$ cat config.mk
export PLATFORM = ihp-sg13g2
export DESIGN_NAME = univ_reg
export DESIGN_NICKNAME = d
export VERILOG_FILES = /design/src/rtl/univ_reg.sv
export SDC_FILE = /design/constraint.sdc
export NUM_CORES = 1
export LEC_CHECK = 0
export ABC_AREA = 1
export BUFFER_PORTS_ARGS = -buffer_cell sg13g2_buf_2
export CORE_MARGIN = 22
export CORE_UTILIZATION = 35
export CTS_BUF_LIST = sg13g2_buf_4
export DETAILED_ROUTE_END_ITERATION = 8
export PLACE_DENSITY = 0.54
export SLEW_MARGIN = 10
export SYNTH_ARGS = -nofsm -noshare
export SYNTH_HDL_FRONTEND = slang
export SYNTH_SLANG_ARGS = --single-unit
$ cat constraint.sdc
create_clock -name clk -period 1.83 [get_ports clk]
set_input_delay 0.0915 -clock clk [delete_from_list [all_inputs] [get_ports clk]]
set_output_delay 0.0915 -clock clk [all_outputs]
set_load 0.02 [all_outputs]
$ cat src/rtl/univ_reg.sv
// ---------------------------------------------------------------------------
// univ_reg - parametrised universal register
//
// WIDTH-bit register that, on each rising clk edge with en high, performs
// one of eight operations selected by mode: hold, parallel load, shift
// left/right with serial input, rotate left/right, count up, count down.
// co is a registered one-cycle flag holding the bit shifted/rotated out,
// or the wrap (count up) / borrow (count down) indication.
//
// Ports
//   clk     in   1      clock, rising edge active
//   rstbar  in   1      asynchronous active-low reset (q=RESET_VAL, co=0)
//   en      in   1      operation enable; 0 holds q and co
//   mode    in   3      operation select
//   d       in   WIDTH  parallel load data
//   sin_r   in   1      serial in, enters bit 0 on shift left
//   sin_l   in   1      serial in, enters bit WIDTH-1 on shift right
//   q       out  WIDTH  register contents
//   qbar    out  WIDTH  ~q (combinational)
//   co      out  1      registered carry / serial-out flag
//   zero    out  1      q == 0 (combinational)
// ---------------------------------------------------------------------------
module univ_reg #(
    parameter int               WIDTH     = 8,
    parameter logic [WIDTH-1:0] RESET_VAL = '0
) (
    input  logic             clk,
    input  logic             rstbar,
    input  logic             en,
    input  logic [2:0]       mode,
    input  logic [WIDTH-1:0] d,
    input  logic             sin_r,
    input  logic             sin_l,
    output logic [WIDTH-1:0] q,
    output logic [WIDTH-1:0] qbar,
    output logic             co,
    output logic             zero
);

    typedef enum logic [2:0] {
        M_HOLD = 3'b000,
        M_LOAD = 3'b001,
        M_SHL  = 3'b010,
        M_SHR  = 3'b011,
        M_ROL  = 3'b100,
        M_ROR  = 3'b101,
        M_UP   = 3'b110,
        M_DN   = 3'b111
    } mode_e;

    localparam logic [WIDTH:0] ONE_EXT = {{WIDTH{1'b0}}, 1'b1};

    logic [WIDTH-1:0] q_nxt;
    logic             co_nxt;
    // One extra bit on the arithmetic result captures wrap (up) / borrow (down)
    logic [WIDTH:0]   inc_ext;
    logic [WIDTH:0]   dec_ext;

    assign inc_ext = {1'b0, q} + ONE_EXT;
    assign dec_ext = {1'b0, q} - ONE_EXT;

    always_comb begin
        q_nxt  = q;
        co_nxt = co;
        if (en) begin
            co_nxt = 1'b0;
            case (mode_e'(mode))
                M_HOLD: q_nxt = q;
                M_LOAD: q_nxt = d;
                M_SHL: begin
                    q_nxt  = {q[WIDTH-2:0], sin_r};
                    co_nxt = q[WIDTH-1];
                end
                M_SHR: begin
                    q_nxt  = {sin_l, q[WIDTH-1:1]};
                    co_nxt = q[0];
                end
                M_ROL: begin
                    q_nxt  = {q[WIDTH-2:0], q[WIDTH-1]};
                    co_nxt = q[WIDTH-1];
                end
                M_ROR: begin
                    q_nxt  = {q[0], q[WIDTH-1:1]};
                    co_nxt = q[0];
                end
                M_UP: begin
                    q_nxt  = inc_ext[WIDTH-1:0];
                    co_nxt = inc_ext[WIDTH];
                end
                M_DN: begin
                    q_nxt  = dec_ext[WIDTH-1:0];
                    co_nxt = dec_ext[WIDTH];
                end
                default: q_nxt = q;
            endcase
        end
    end

    always_ff @(posedge clk or negedge rstbar) begin
        if (!rstbar) begin
            q  <= RESET_VAL;
            co <= 1'b0;
        end else begin
            q  <= q_nxt;
            co <= co_nxt;
        end
    end

    assign qbar = ~q;
    assign zero = (q == '0);

endmodule
==> summary.md, run 1 <==
The run finished with clean final reports. After floorplanning, the core was divided into 17 placement rows. The worst-case setup slack after placement is 0.6119 ns, and the initial antenna violation count is 0. VDD sags by at most 3.491 mV.

Post-synthesis register bit count: 9. Setup repair after global routing left no endpoint under its margin. The kind of cell with the highest combined delay on the critical path was simple AND/OR/NAND/NOR gates. In this run the deepest clock path goes through 2 buffers.

The clock net sink count was 9; the distinct cell type count of the synthesized netlist was 23. The tools report the via count as 1092. In this run the count of I/O pins placed on the die edge is 34.

The run gives 0.1239 as the Metal2 track demand over resource in global routing. After detailed routing, the number of remaining DRC violations is 0. Number of max-capacitance violations reported: 0. The core occupancy in the finished layout is 0.4520, and the number of antenna cells inserted is 0.

Tap insertion was completed with 0 tapcells. The via-per-instance ratio was 6.000; the highest fanout seen on the critical path was 8. For the post-route cell area, the log shows 0.001938 sq mm. Metal4 routing resource usage after global routing: 0. The initial cell density of the core was 0.3690.

The pin count of the biggest net entering global routing was 9; the post-route clock period utilization was 0.6846. For the finished layout, the period the worst path requires is 1.253 ns. The first global-routing pass estimated 6847 microns of wire. Walking the worst path, the cells encountered are nand3_1 > nor4_2 > nand2_2 > o21ai_1 > a21oi_1 > nor2_1. The die is 111.2 microns tall. The part of the total power dissipated in combinational logic was 0.357.

Together, buffers and inverters on the worst path number 0. The fraction of post-synthesis cell area in the top cell type by area was 0.2787; the final setup TNS was 0 ns. For the post-cts repair resize count, the log shows 0.

Once routing completed, OpenROAD measured the worst setup slack at 0.5772 ns. Kind of end point of the critical path: a flip-flop. The sequential cell fraction of total power was 0.487. The synthesized netlist occupies a cell area of 0.001582 sq mm. The level count of the clock H-tree is 1. Clock-pin slew was measured on the worst setup and hold paths at 0.04 ns. The first detailed-routing pass took 4 iterations. Class of the most critical hold timing path: in2async.

The master cell of the clock root buffer is buf_4. The critical path class is reg2reg. The detail route stage leaves a number of antenna-violating nets equal to 0. Counting the fill cells in the layout gives 293. The horizontal die dimension is 111.2 microns, and the via count of the first global-routing pass is 1090.

The worst setup path is launched from a flip-flop. The buffer count from post-CTS setup fixing is 0, and the max-fanout violation count is 0. TritonCTS built the clock tree.

The synthesized net count is 160. During placement, the flow inserted port buffers numbering 33. At the worst endpoint, the arrival time is 1.31 ns. The maximum single-stage delay on the critical path came out at 0.28 ns. The run gives 0.156 as the part of the power in the clock network. By area the synthesized netlist is led by dfrbpq_1 (28%), nand2_1 (13%), nor2_1 (7.8%). At the later pin of the worst-skew pair, clock insertion delay measures 0.17 ns. The run gives 1 as the number of synthesis warnings. Routability-driven placement finished with a final weighted congestion of 0.5199. In this run the standard cell core region covers 0.004287 sq mm.

For the number of buffers inserted during clock tree synthesis, the log shows 3. Summed over all instances, the cell type with the most area after synthesis is dfrbpq_1. The hold buffer count at cts was 0. Dividing total power by cell area gives a power density of 373.3 mW/mm^2.

Headroom to the max-slew limit: 0.8599. Number of instances in the synthesized netlist: 144. After legalization and detailed placement, the total HPWL measured 3632 microns. For the number of pins exceeding their max-slew limit in the final report, the log shows 0. In this run the most used layer during global routing was Metal2.

In the layout the commonest cells are buf_2 (33), nand2_1 (28), inv_1 (21), nor2_1 (17), a21oi_1 (12). The final wirelength was 4399 microns; the wire length per cell after detailed routing was 24.17 microns. Cell area after placement: 0.001889 sq mm. The switching portion of total power came out at 0.3568.

The sequential share of the synthesized area came out at 0.2787. For the global routing Metal3 resource utilization, the log shows 0.08280. Among all stages on the critical path, the largest delay is contributed by dfrbpq_1.

Total internal power: 465.1 uW. The die covers 0.01237 sq mm. Net switching power: 258.1 uW. Number of hold-slack violations in the final timing report: 0.

For the pin with the worst max-slew slack, the measured transition is 0.3512 ns. The logs give 0.003750 ns for the clock skew after layout and 0 for the total congestion overflow after global routing. The logs give 1.88 ns for the worst endpoint required time and 61 for the number of DRC markers after the initial detailed-route iteration.

For this design the static power due to leakage is 150.5 nW. The ratio of cells with drive above 1 in the final layout is 0.2582. Setup violations remaining at the end of the flow were counted as 0. Final net count: 199.

Timing would allow up to 0.7982 GHz. The global router's overall resource usage is 0.05045, and the average size of a mapped cell is 10.99 sq um. The library cell used most frequently in the layout, excluding fill and tap cells, is buf_2. The area growth from synthesis to layout is 22.48%.
==> Yosys cell counts <==
master and number:
xnor2_1 1, nor3_2 1, nand3_1 11, nand4_1 4, a21oi_1 12, nor4_1 2
dfrbpq_1 9, nand2b_2 1, buf_1 1, inv_1 20, nor2_1 17, a21oi_2 1
nor2b_2 1, a22oi_1 5, nor4_2 1, o21ai_1 9, nor2_2 3, a221oi_1 1
nor2b_1 4, inv_2 1, nor3_1 9, nand2_1 28, nand2_2 2
==> worst paths after layout <==
kind,startpoint,end,slack (ns),cells past startpoint
hold / removal,rstbar,q[6],0.11,1
setup reg to reg,q[0],co,0.58,6
setup / recovery,q[0],co,0.58,6
max in group asynchronous,rstbar,q[2],1.45,2
hold reg to reg,co,co,0.30,2
min in group clk,en,co,0.11,3
==> cell families (layout without fill, tap and decap cells) <==
| kind of cell | Yosys count | count (layout) | synth area share |
|---|---|---|---|
| xor+xnor | 1 | 1 | 0.009175 |
| compound gates | 28 | 28 | 0.1731 |
| buf+inv | 22 | 60 | 0.07799 |
| simple gates | 84 | 84 | 0.4611 |
| flops | 9 | 9 | 0.2787 |
==> routing by layer <==
layer	routed length [microns]	vias to the layer above
Metal3	2099	19
Metal1	-	571
Metal5	0	-
Metal2	2238	502
Metal4	61	0
==> power groups by stage <==
stage / clock network, mW / logic (mW) / registers (mW)
after floorplan: 0 / 0.136 / 0.367
after global placement: 0 / 0.260 / 0.357
after detailed placement: 0 / 0.260 / 0.357
after CTS: 0.117 / 0.261 / 0.354
after global routing: 0.124 / 0.285 / 0.359
final: 0.113 / 0.258 / 0.352
==> per-stage QoR <==
step                hold WS, ns  cells  total power, mW
floorplan                0.1885    144           0.5034
global placement         0.2853    178           0.6176
detailed placement       0.2863    178           0.6163
CTS                      0.1046    182           0.7310
global route             0.1049    182           0.7682
finish                   0.1075    182           0.7234
==> flip-flops by register name, indices dropped and copies added (netlist names) <==
| register | count |
|---|---|
| q | 8 |
| co | 1 |
==> layout make-up <==
class / instances / area, sq um / share of cell area
clock inverter: 1 / 5.443 / 0.002809
timing repair buffer: 35 / 313.9 / 0.1620
inverter: 21 / 116.1 / 0.05993
multi-input combinational: 113 / 1018 / 0.5253
clock buffer: 3 / 43.55 / 0.02247
sequential: 9 / 440.9 / 0.2275
Power figures use the tool's default switching activity.
==> run 2: changes to the inputs <==
--- a/config.mk
+++ b/config.mk
@@ -11,7 +11,7 @@
 export CORE_UTILIZATION = 35
 export CTS_BUF_LIST = sg13g2_buf_4
 export DETAILED_ROUTE_END_ITERATION = 8
-export PLACE_DENSITY = 0.54
+export PLACE_DENSITY = 0.56
 export SLEW_MARGIN = 10
 export SYNTH_ARGS = -nofsm -noshare
 export SYNTH_HDL_FRONTEND = slang
==> constraint.sdc (replaced) <==
create_clock -name clk -period 1.14 [get_ports clk]
set_input_delay 0.057 -clock clk [delete_from_list [all_inputs] [get_ports clk]]
set_output_delay 0.057 -clock clk [all_outputs]
set_load 0.02 [all_outputs]
==> run 2 against run 1 <==
Net effect:
- clock skew about the same
- critical path depth is the same
- largest power group unchanged
- combinational power increased by 91%
- global-route usage rose by 0.093 points
- critical endpoint is now zero
- first-iteration DRC count up 56%
- power up 69%
- non-clock buffer count grew 21
- cell count up 12%
- clock power up 66%
- routed wire length rose by 7.5%
==> summary.md, run 2 (synthesis results as in run 1) <==
The part of the power in the clock network is 0.153 (was 0.156), and the die area is 0.01237 sq mm (unchanged). The number of placement rows came out at 17 (unchanged). The number of buffers inserted during clock tree synthesis came out at 3 (unchanged). The tools report the master cell of the clock root buffer as buf_4 (unchanged). The part of the total power dissipated in combinational logic is 0.401 (was 0.357), and the critical path arrival is 1.05 ns (was 1.31 ns).

Setup repair after global routing could not meet its margin everywhere. The logs give 1210 (was 1092) for the via count and 9 (unchanged) for the pin count of the biggest net entering global routing. The highest fanout seen on the critical path came out at 4 (was 8). The type of origin of the critical path is a flip-flop (unchanged). The kind of end point of the critical path was a primary output (was a flip-flop). TritonCTS built the clock tree. Largest registers ranked by flip-flop count: q x8, co x1 (unchanged). The worst voltage drop across the vdd grid was 3.647 mV (was 3.491 mV). Via-per-instance ratio: 5.961 (was 6.000).

The post-route clock period utilization came out at 0.9704. The reg-to-reg startpoint is q[1] (was q[0]). The slew at the pin with the worst max-slew slack is 0.2940 ns (was 0.3512 ns), and the final weighted congestion in routability-driven placement is 0.5288 (was 0.5199). The total Metal3 wirelength after detailed routing was 2171 microns (was 2099 microns); the tapcell count was 0 (unchanged).

The headroom to the max-slew limit is 0.8828 (was 0.8599). For the number of remaining DRC errors, the log shows 0 (unchanged). For the HPWL reported at the end of detailed placement, the log shows 3704 microns (was 3632 microns). The tools report the number of pins exceeding their max-slew limit in the final report as 0 (unchanged).

For the deepest clock path buffer count, the log shows 2 (unchanged). Most frequent cells in the layout: buf_2 (32), nand2_1 (28), buf_1 (23), inv_1 (20), nor2_1 (17) (was buf_2 (33), nand2_1 (28), inv_1 (21), nor2_1 (17), a21oi_1 (12)). The remaining antenna violation count after routing came out at 0 (unchanged). The layout-stage area growth over the synthesis result was 33.94% (was 22.48%). The final standard cell count with taps included and fillers excluded came out at 203 (was 182).

The most common library cell in the layout ignoring fill and taps was buf_2 (unchanged). The highest clock rate is 0.9039 GHz, and the clock net sink count is 9 (unchanged). The number of port buffers came out at 33 (unchanged). The number of flip-flops in the largest register was 8 (unchanged); the initial antenna violation count was 0 (unchanged). The via count of the first global-routing pass was 1133 (was 1090). The total length of routed Metal4 wires came out at 229 microns (was 61 microns). The tools report the standby leakage power as 134.9 nW (was 150.5 nW). The run finished with clean final reports. The first-pass GRT wire length came out at 7041 microns (was 6847 microns).

For the sequential cell fraction of total power, the log shows 0.446 (was 0.487). The detailed-router iteration count before antenna repair is 4 (unchanged), and the number of hold-slack violations in the final timing report is 0 (unchanged). The worst endpoint required time is 1.08 ns (was 1.88 ns), and the final net count is 220 (was 199). The run gives 0.004287 sq mm (unchanged) as the area of the core. The power density over the cells is 578.6 mW/mm^2 (was 373.3 mW/mm^2). The ratio of cells with drive above 1 in the final layout works out to 0.2562 (was 0.2582).

The number of antenna cells inserted is 0 (unchanged), and the global router's overall resource usage is 0.05138 (was 0.05045). The reg-to-reg endpoint is q[7] (was co). The total congestion overflow after global routing was 0 (unchanged); the number of max-capacitance violations reported was 0 (unchanged). The horizontal die dimension is 111.2 microns (unchanged). The logs give 2329 microns (was 2238 microns) for the Metal2 wire length and 0 (unchanged) for the max-fanout violation count. Total internal power: 782.5 uW (was 465.1 uW). The wire length per cell after detailed routing was 23.30 microns (was 24.17 microns); the initial cell density of the core was 0.3690 (unchanged). The logs give 34 (unchanged) for the total I/O pin count and 0.07291 ns (was 0.1075 ns) for the worst hold slack across all endpoints. Register clock-pin slew on the reported worst setup and hold paths: 0.05 ns (was 0.04 ns). The top layer reached by signal wires is Metal4 (unchanged).

The die height works out to 111.2 microns (unchanged). The register with the highest flop count was q (unchanged). Final wirelength: 4730 microns (was 4399 microns). Switching portion of total power: 0.3617 (was 0.3568). The net switching power is 443.5 uW (was 258.1 uW). The tools report the count of final setup violators as 0 (unchanged).

Class of the most critical hold timing path: in2async (unchanged). The setup slack of the worst register-to-register path came out at 0.04 ns (was 0.58 ns). The total placed cells including tap cells was 189 (was 178); the minimum clock period after layout was 1.106 ns.

For the number of DRC markers after the initial detailed-route iteration, the log shows 95 (was 61). The clock skew after layout is 0.003250 ns (was 0.003750 ns), and the level count of the clock H-tree is 1 (unchanged). Critical path class: reg2out (was reg2reg). The worst-skew pair later-pin latency is 0.17 ns (about the same), and the depth of the most critical reg-to-reg path is 10 (was 6).
==> run 2: how the worst max path moves through the flow <==
stage                 to  cells after the start  startpoint
global placement      co                      6        q[2]
CTS                   co                      6        q[2]
detailed placement    co                      6        q[2]
floorplan             co                      9        q[3]
finish              zero                      6        q[1]
global route          co                      6        q[2]
==> run 2: final cells by class <==
class | count | area (sq um)
fill | 314 | 2168
multi-input combinational | 113 | 1022
timing repair buffer | 56 | 480.8
sequential | 9 | 446.3
inverter | 21 | 121.6
clock buffer | 3 | 43.55
clock inverter | 1 | 5.443
==> run 2: timing repair <==
| action | CTS | global route |
|---|---|---|
| setup buffers | 4 | 6 |
| pin swaps | 5 | 7 |
| hold buffers | 0 | 0 |
| gates resized for setup | 1 | 5 |
| endpoints found under the setup margin | 3 | 5 |
==> run 2: through the flow <==
step	TNS [ns]	worst slack (ns)	utilization	power [mW]	area, sq um
finish	0	0.03374	0.4943	1.226	2119
detailed placement	-0.001453	-0.001453	0.4596	1.019	1970
global route	-0.1216	-0.05343	0.4943	1.297	2119
CTS	0	0.002031	0.4782	1.216	2050
global placement	-0.05647	-0.05045	0.4596	1.019	1970
floorplan	0	0.02647	-	0.8093	1584
==> run 2: metal layers <==
layer,vias to the layer above,GRT usage
Metal5,-,0
Metal4,0,0
Metal3,47,0.07899
Metal2,549,0.1334
Metal1,614,-
==> run 2: critical path, stage by stage (launching register included) <==
cell	delay (ns)
dfrbpq_2	0.21
nor2_2	0.08
nand3_1	0.15
nor3_2	0.14
nand2_2	0.10
nor2_2	0.10
buf_8	0.10
==> run 2: power by group through the flow <==
stage / Clock (mW) / Combinational, mW / Sequential [mW]
floorplan: 0 / 0.219 / 0.590
finish: 0.188 / 0.492 / 0.547
global route: 0.204 / 0.541 / 0.552
CTS: 0.194 / 0.479 / 0.544
detailed placement: 0 / 0.470 / 0.548
global placement: 0 / 0.474 / 0.545
==> run 3: changes to the inputs <==
--- a/config.mk
+++ b/config.mk
@@ -11,7 +11,7 @@
 export CORE_UTILIZATION = 35
 export CTS_BUF_LIST = sg13g2_buf_4
 export DETAILED_ROUTE_END_ITERATION = 8
-export PLACE_DENSITY = 0.56
+export PLACE_DENSITY_LB_ADDON = 0.3
 export SLEW_MARGIN = 10
 export SYNTH_ARGS = -nofsm -noshare
 export SYNTH_HDL_FRONTEND = slang
==> run 3 against run 2 <==
Net effect:
- clock skew up 0.0026 ns
- sequential cell count unchanged
- setup slack gained 0.025 ns
- critical endpoint unchanged
- highest routed layer unchanged
==> summary.md, run 3 (synthesis results as in run 1) <==
The run finished with clean final reports. The number of pins exceeding their max-slew limit in the final report is 0 (unchanged). The initial antenna violation count is 0 (unchanged). The run gives 0.17 ns (about the same) as the worst-skew pair later-pin latency.

The tools report the kind of end point of the critical path as a primary output (unchanged). Largest registers ranked by flip-flop count: q x8, co x1 (unchanged). The via-per-instance ratio is 5.863 (was 5.961), and the path length in cells of the critical path is 6 (unchanged). The tools report the type of origin of the critical path as a flip-flop (unchanged).

The number of DRC markers after the initial detailed-route iteration is 89 (was 95), and the total Metal3 wirelength after detailed routing is 2195 microns (was 2171 microns). The HPWL reported at the end of detailed placement is 3810 microns (was 3704 microns). Depth of the most critical reg-to-reg path: 10 (unchanged).

Library cell contributing the largest single delay on the critical path: dfrbpq_2 (unchanged). Kind of cell with the highest combined delay on the critical path: simple AND/OR/NAND/NOR gates (unchanged). Master cell of the clock root buffer: buf_4 (unchanged). Final wirelength: 4819 microns (was 4730 microns). The layout-stage area growth over the synthesis result is 35.32% (was 33.94%), and the global router's overall resource usage is 0.05492 (was 0.05138). The setup slack of the worst register-to-register path is 0.06 ns (was 0.04 ns). The tools report the level count of the clock H-tree as 1 (unchanged). TritonCTS built the clock tree. The worst endpoint required time came out at 1.08 ns (about the same). For the number of buffers inserted during clock tree synthesis, the log shows 3 (unchanged). Most common library cell in the layout ignoring fill and taps: buf_2 (unchanged). The wire length per cell after detailed routing was 23.51 microns (was 23.30 microns). The reg-to-reg startpoint was q[0] (was q[1]). Total internal power: 785.2 uW (was 782.5 uW). The headroom to the max-slew limit is 0.8936 (was 0.8828).

The via count of the first global-routing pass came out at 1188 (was 1133). The tools report the total congestion overflow after global routing as 0 (unchanged). The run gives 9 (unchanged) as the pin count of the biggest net entering global routing. The worst-case setup slack after placement was 0.06987 ns (was -0.001453 ns). The number of port buffers is 33 (unchanged). The sequential cell fraction of total power was 0.442 (was 0.446). The slew at the pin with the worst max-slew slack was 0.2668 ns (was 0.2940 ns). The critical path arrival came out at 1.02 ns (was 1.05 ns). The final weighted congestion in routability-driven placement was 0.5170 (was 0.5288).

Die area: 0.01237 sq mm (unchanged). Register with the highest flop count: q (unchanged). The tools report the count of final setup violators as 0 (unchanged).

For the cell area after placement, the log shows 0.001972 sq mm (was 0.001970 sq mm). The post-route clock period utilization was 0.9487 (was 0.9704); the via count was 1202 (was 1210). The reg-to-reg endpoint was q[7] (unchanged). The maximum single-stage delay on the critical path works out to 0.20 ns (was 0.21 ns).

The part of the power in the clock network was 0.154 (was 0.153). The number of hold-slack violations in the final timing report was 0 (unchanged); the post-route worst setup slack was 0.05851 ns (was 0.03374 ns). The run gives 0 (unchanged) as the remaining antenna violation count after routing. The number of flip-flops in the largest register works out to 8 (unchanged). The initial cell density of the core was 0.3690 (unchanged). The die height works out to 111.2 microns (unchanged). The tools report the end point of the critical path as zero (unchanged).

The minimum clock period after layout is 1.081 ns (was 1.106 ns). The number of antenna cells inserted was 0 (unchanged). The power density over the cells came out at 576.3 mW/mm^2 (was 578.6 mW/mm^2). The total length of routed Metal4 wires is 137 microns (was 229 microns), and the highest clock rate is 0.9246 GHz (was 0.9039 GHz). Net switching power: 448.5 uW (was 443.5 uW). The switching portion of total power came out at 0.3635 (was 0.3617). Ratio of cells with drive above 1 in the final layout: 0.2634 (was 0.2562). The part of the total power dissipated in combinational logic was 0.404 (was 0.401); the first-pass GRT wire length was 7545 microns (was 7041 microns). The worst voltage drop across the vdd grid was 4.949 mV (was 3.647 mV); the number of remaining DRC errors was 0 (unchanged). The max-fanout violation count was 0 (unchanged); the horizontal die dimension was 111.2 microns (unchanged). Most frequent cells in the layout: buf_2 (34), nand2_1 (27), buf_1 (23), inv_1 (20), nor2_1 (17) (was buf_2 (32), nand2_1 (28), buf_1 (23), inv_1 (20), nor2_1 (17)).

The tools report the clock skew after layout as 0.005807 ns (was 0.003250 ns). The tools report the area of the core as 0.004287 sq mm (unchanged). The number of max-capacitance violations reported came out at 0 (unchanged). Ordered list of cells on the worst path: nor2_2 > nand3_1 > nor3_2 > nand2_2 > nor2_2 > buf_8 (unchanged).

The class of the most critical hold timing path was in2reg (was in2async). The tools report the detailed-router iteration count before antenna repair as 4 (unchanged). The tapcell count is 0 (unchanged), and the worst hold slack across all endpoints is 0.07740 ns (was 0.07291 ns). Highest fanout seen on the critical path: 4 (unchanged).

The logs give 2486 microns (was 2329 microns) for the Metal2 wire length and 2 (unchanged) for the deepest clock path buffer count. The register clock-pin slew on the reported worst setup and hold paths was 0.04 ns (was 0.05 ns). The total buffers and inverters traversed by the critical path works out to 1 (unchanged). The timing startpoint of the critical path was q[0] (was q[1]).

The standby leakage power is 139.7 nW (was 134.9 nW), and the final net count is 222 (was 220). The run gives 9 (unchanged) as the clock net sink count. The post-route cell area is 0.002141 sq mm (was 0.002119 sq mm). The number of placement rows came out at 17 (unchanged). Total I/O pin count: 34 (unchanged).

Beginning of the worst hold path: en. The most numerous cell on the critical path is nor2_2 (unchanged). The critical path class is reg2out (unchanged).
==> run 3: power by group through the flow <==
stage,clock [mW],sequential [mW],combinational [mW]
finish,0.190,0.545,0.499
global route,0.202,0.553,0.549
CTS,0.192,0.539,0.484
detailed placement,0,0.544,0.475
global placement,0,0.543,0.468
floorplan,0,0.590,0.219
==> run 3: through the flow <==
stage	setup TNS, ns	utilization	power (mW)	cells
4_1_cts	0	0.4867	1.215	200
5_1_grt	-0.003042	0.4994	1.304	205
3_5_place_dp	0	0.4600	1.019	189
2_1_floorplan	0	-	0.8093	144
3_3_place_gp	0	0.4600	1.011	189
6_report	0	0.4994	1.234	205
==> run 3: worst min-delay path by stage <==
stage,endpoint,depth (start not counted)
floorplan,co,0
global placement,co,3
detailed placement,co,3
CTS,co,3
global route,q[5],1
finish,co,3
==> run 3: cell type report <==
class,count,area [sq um]
Clock buffer,3,43.55
Clock inverter,1,5.443
Sequential cell,9,446.3
Timing Repair Buffer,58,499.0
Inverter,21,125.2
Fill cell,285,2146
Multi-Input combinational cell,113,1022
==> run 3: tightest hold or removal path, delay by kind of cell <==
family                 cells  cell delay (ns)
AND/OR/NAND/NOR            2             0.10
buffers and inverters      1             0.06
==> run 3: layer usage <==
layer,share of wire,up-vias,track usage
Metal5,0,-,0
Metal3,0.46,32,0.08777
Metal2,0.52,557,0.1365
Metal1,-,613,-
Metal4,0.028,0,0.001574
==> run 3: what timing repair did <==
action | CTS | global route
hold buffers | 0 | 0
pin swaps | 5 | 4
resized for setup | 1 | 7
setup buffers | 7 | 5
setup endpoints to repair | 1 | 5
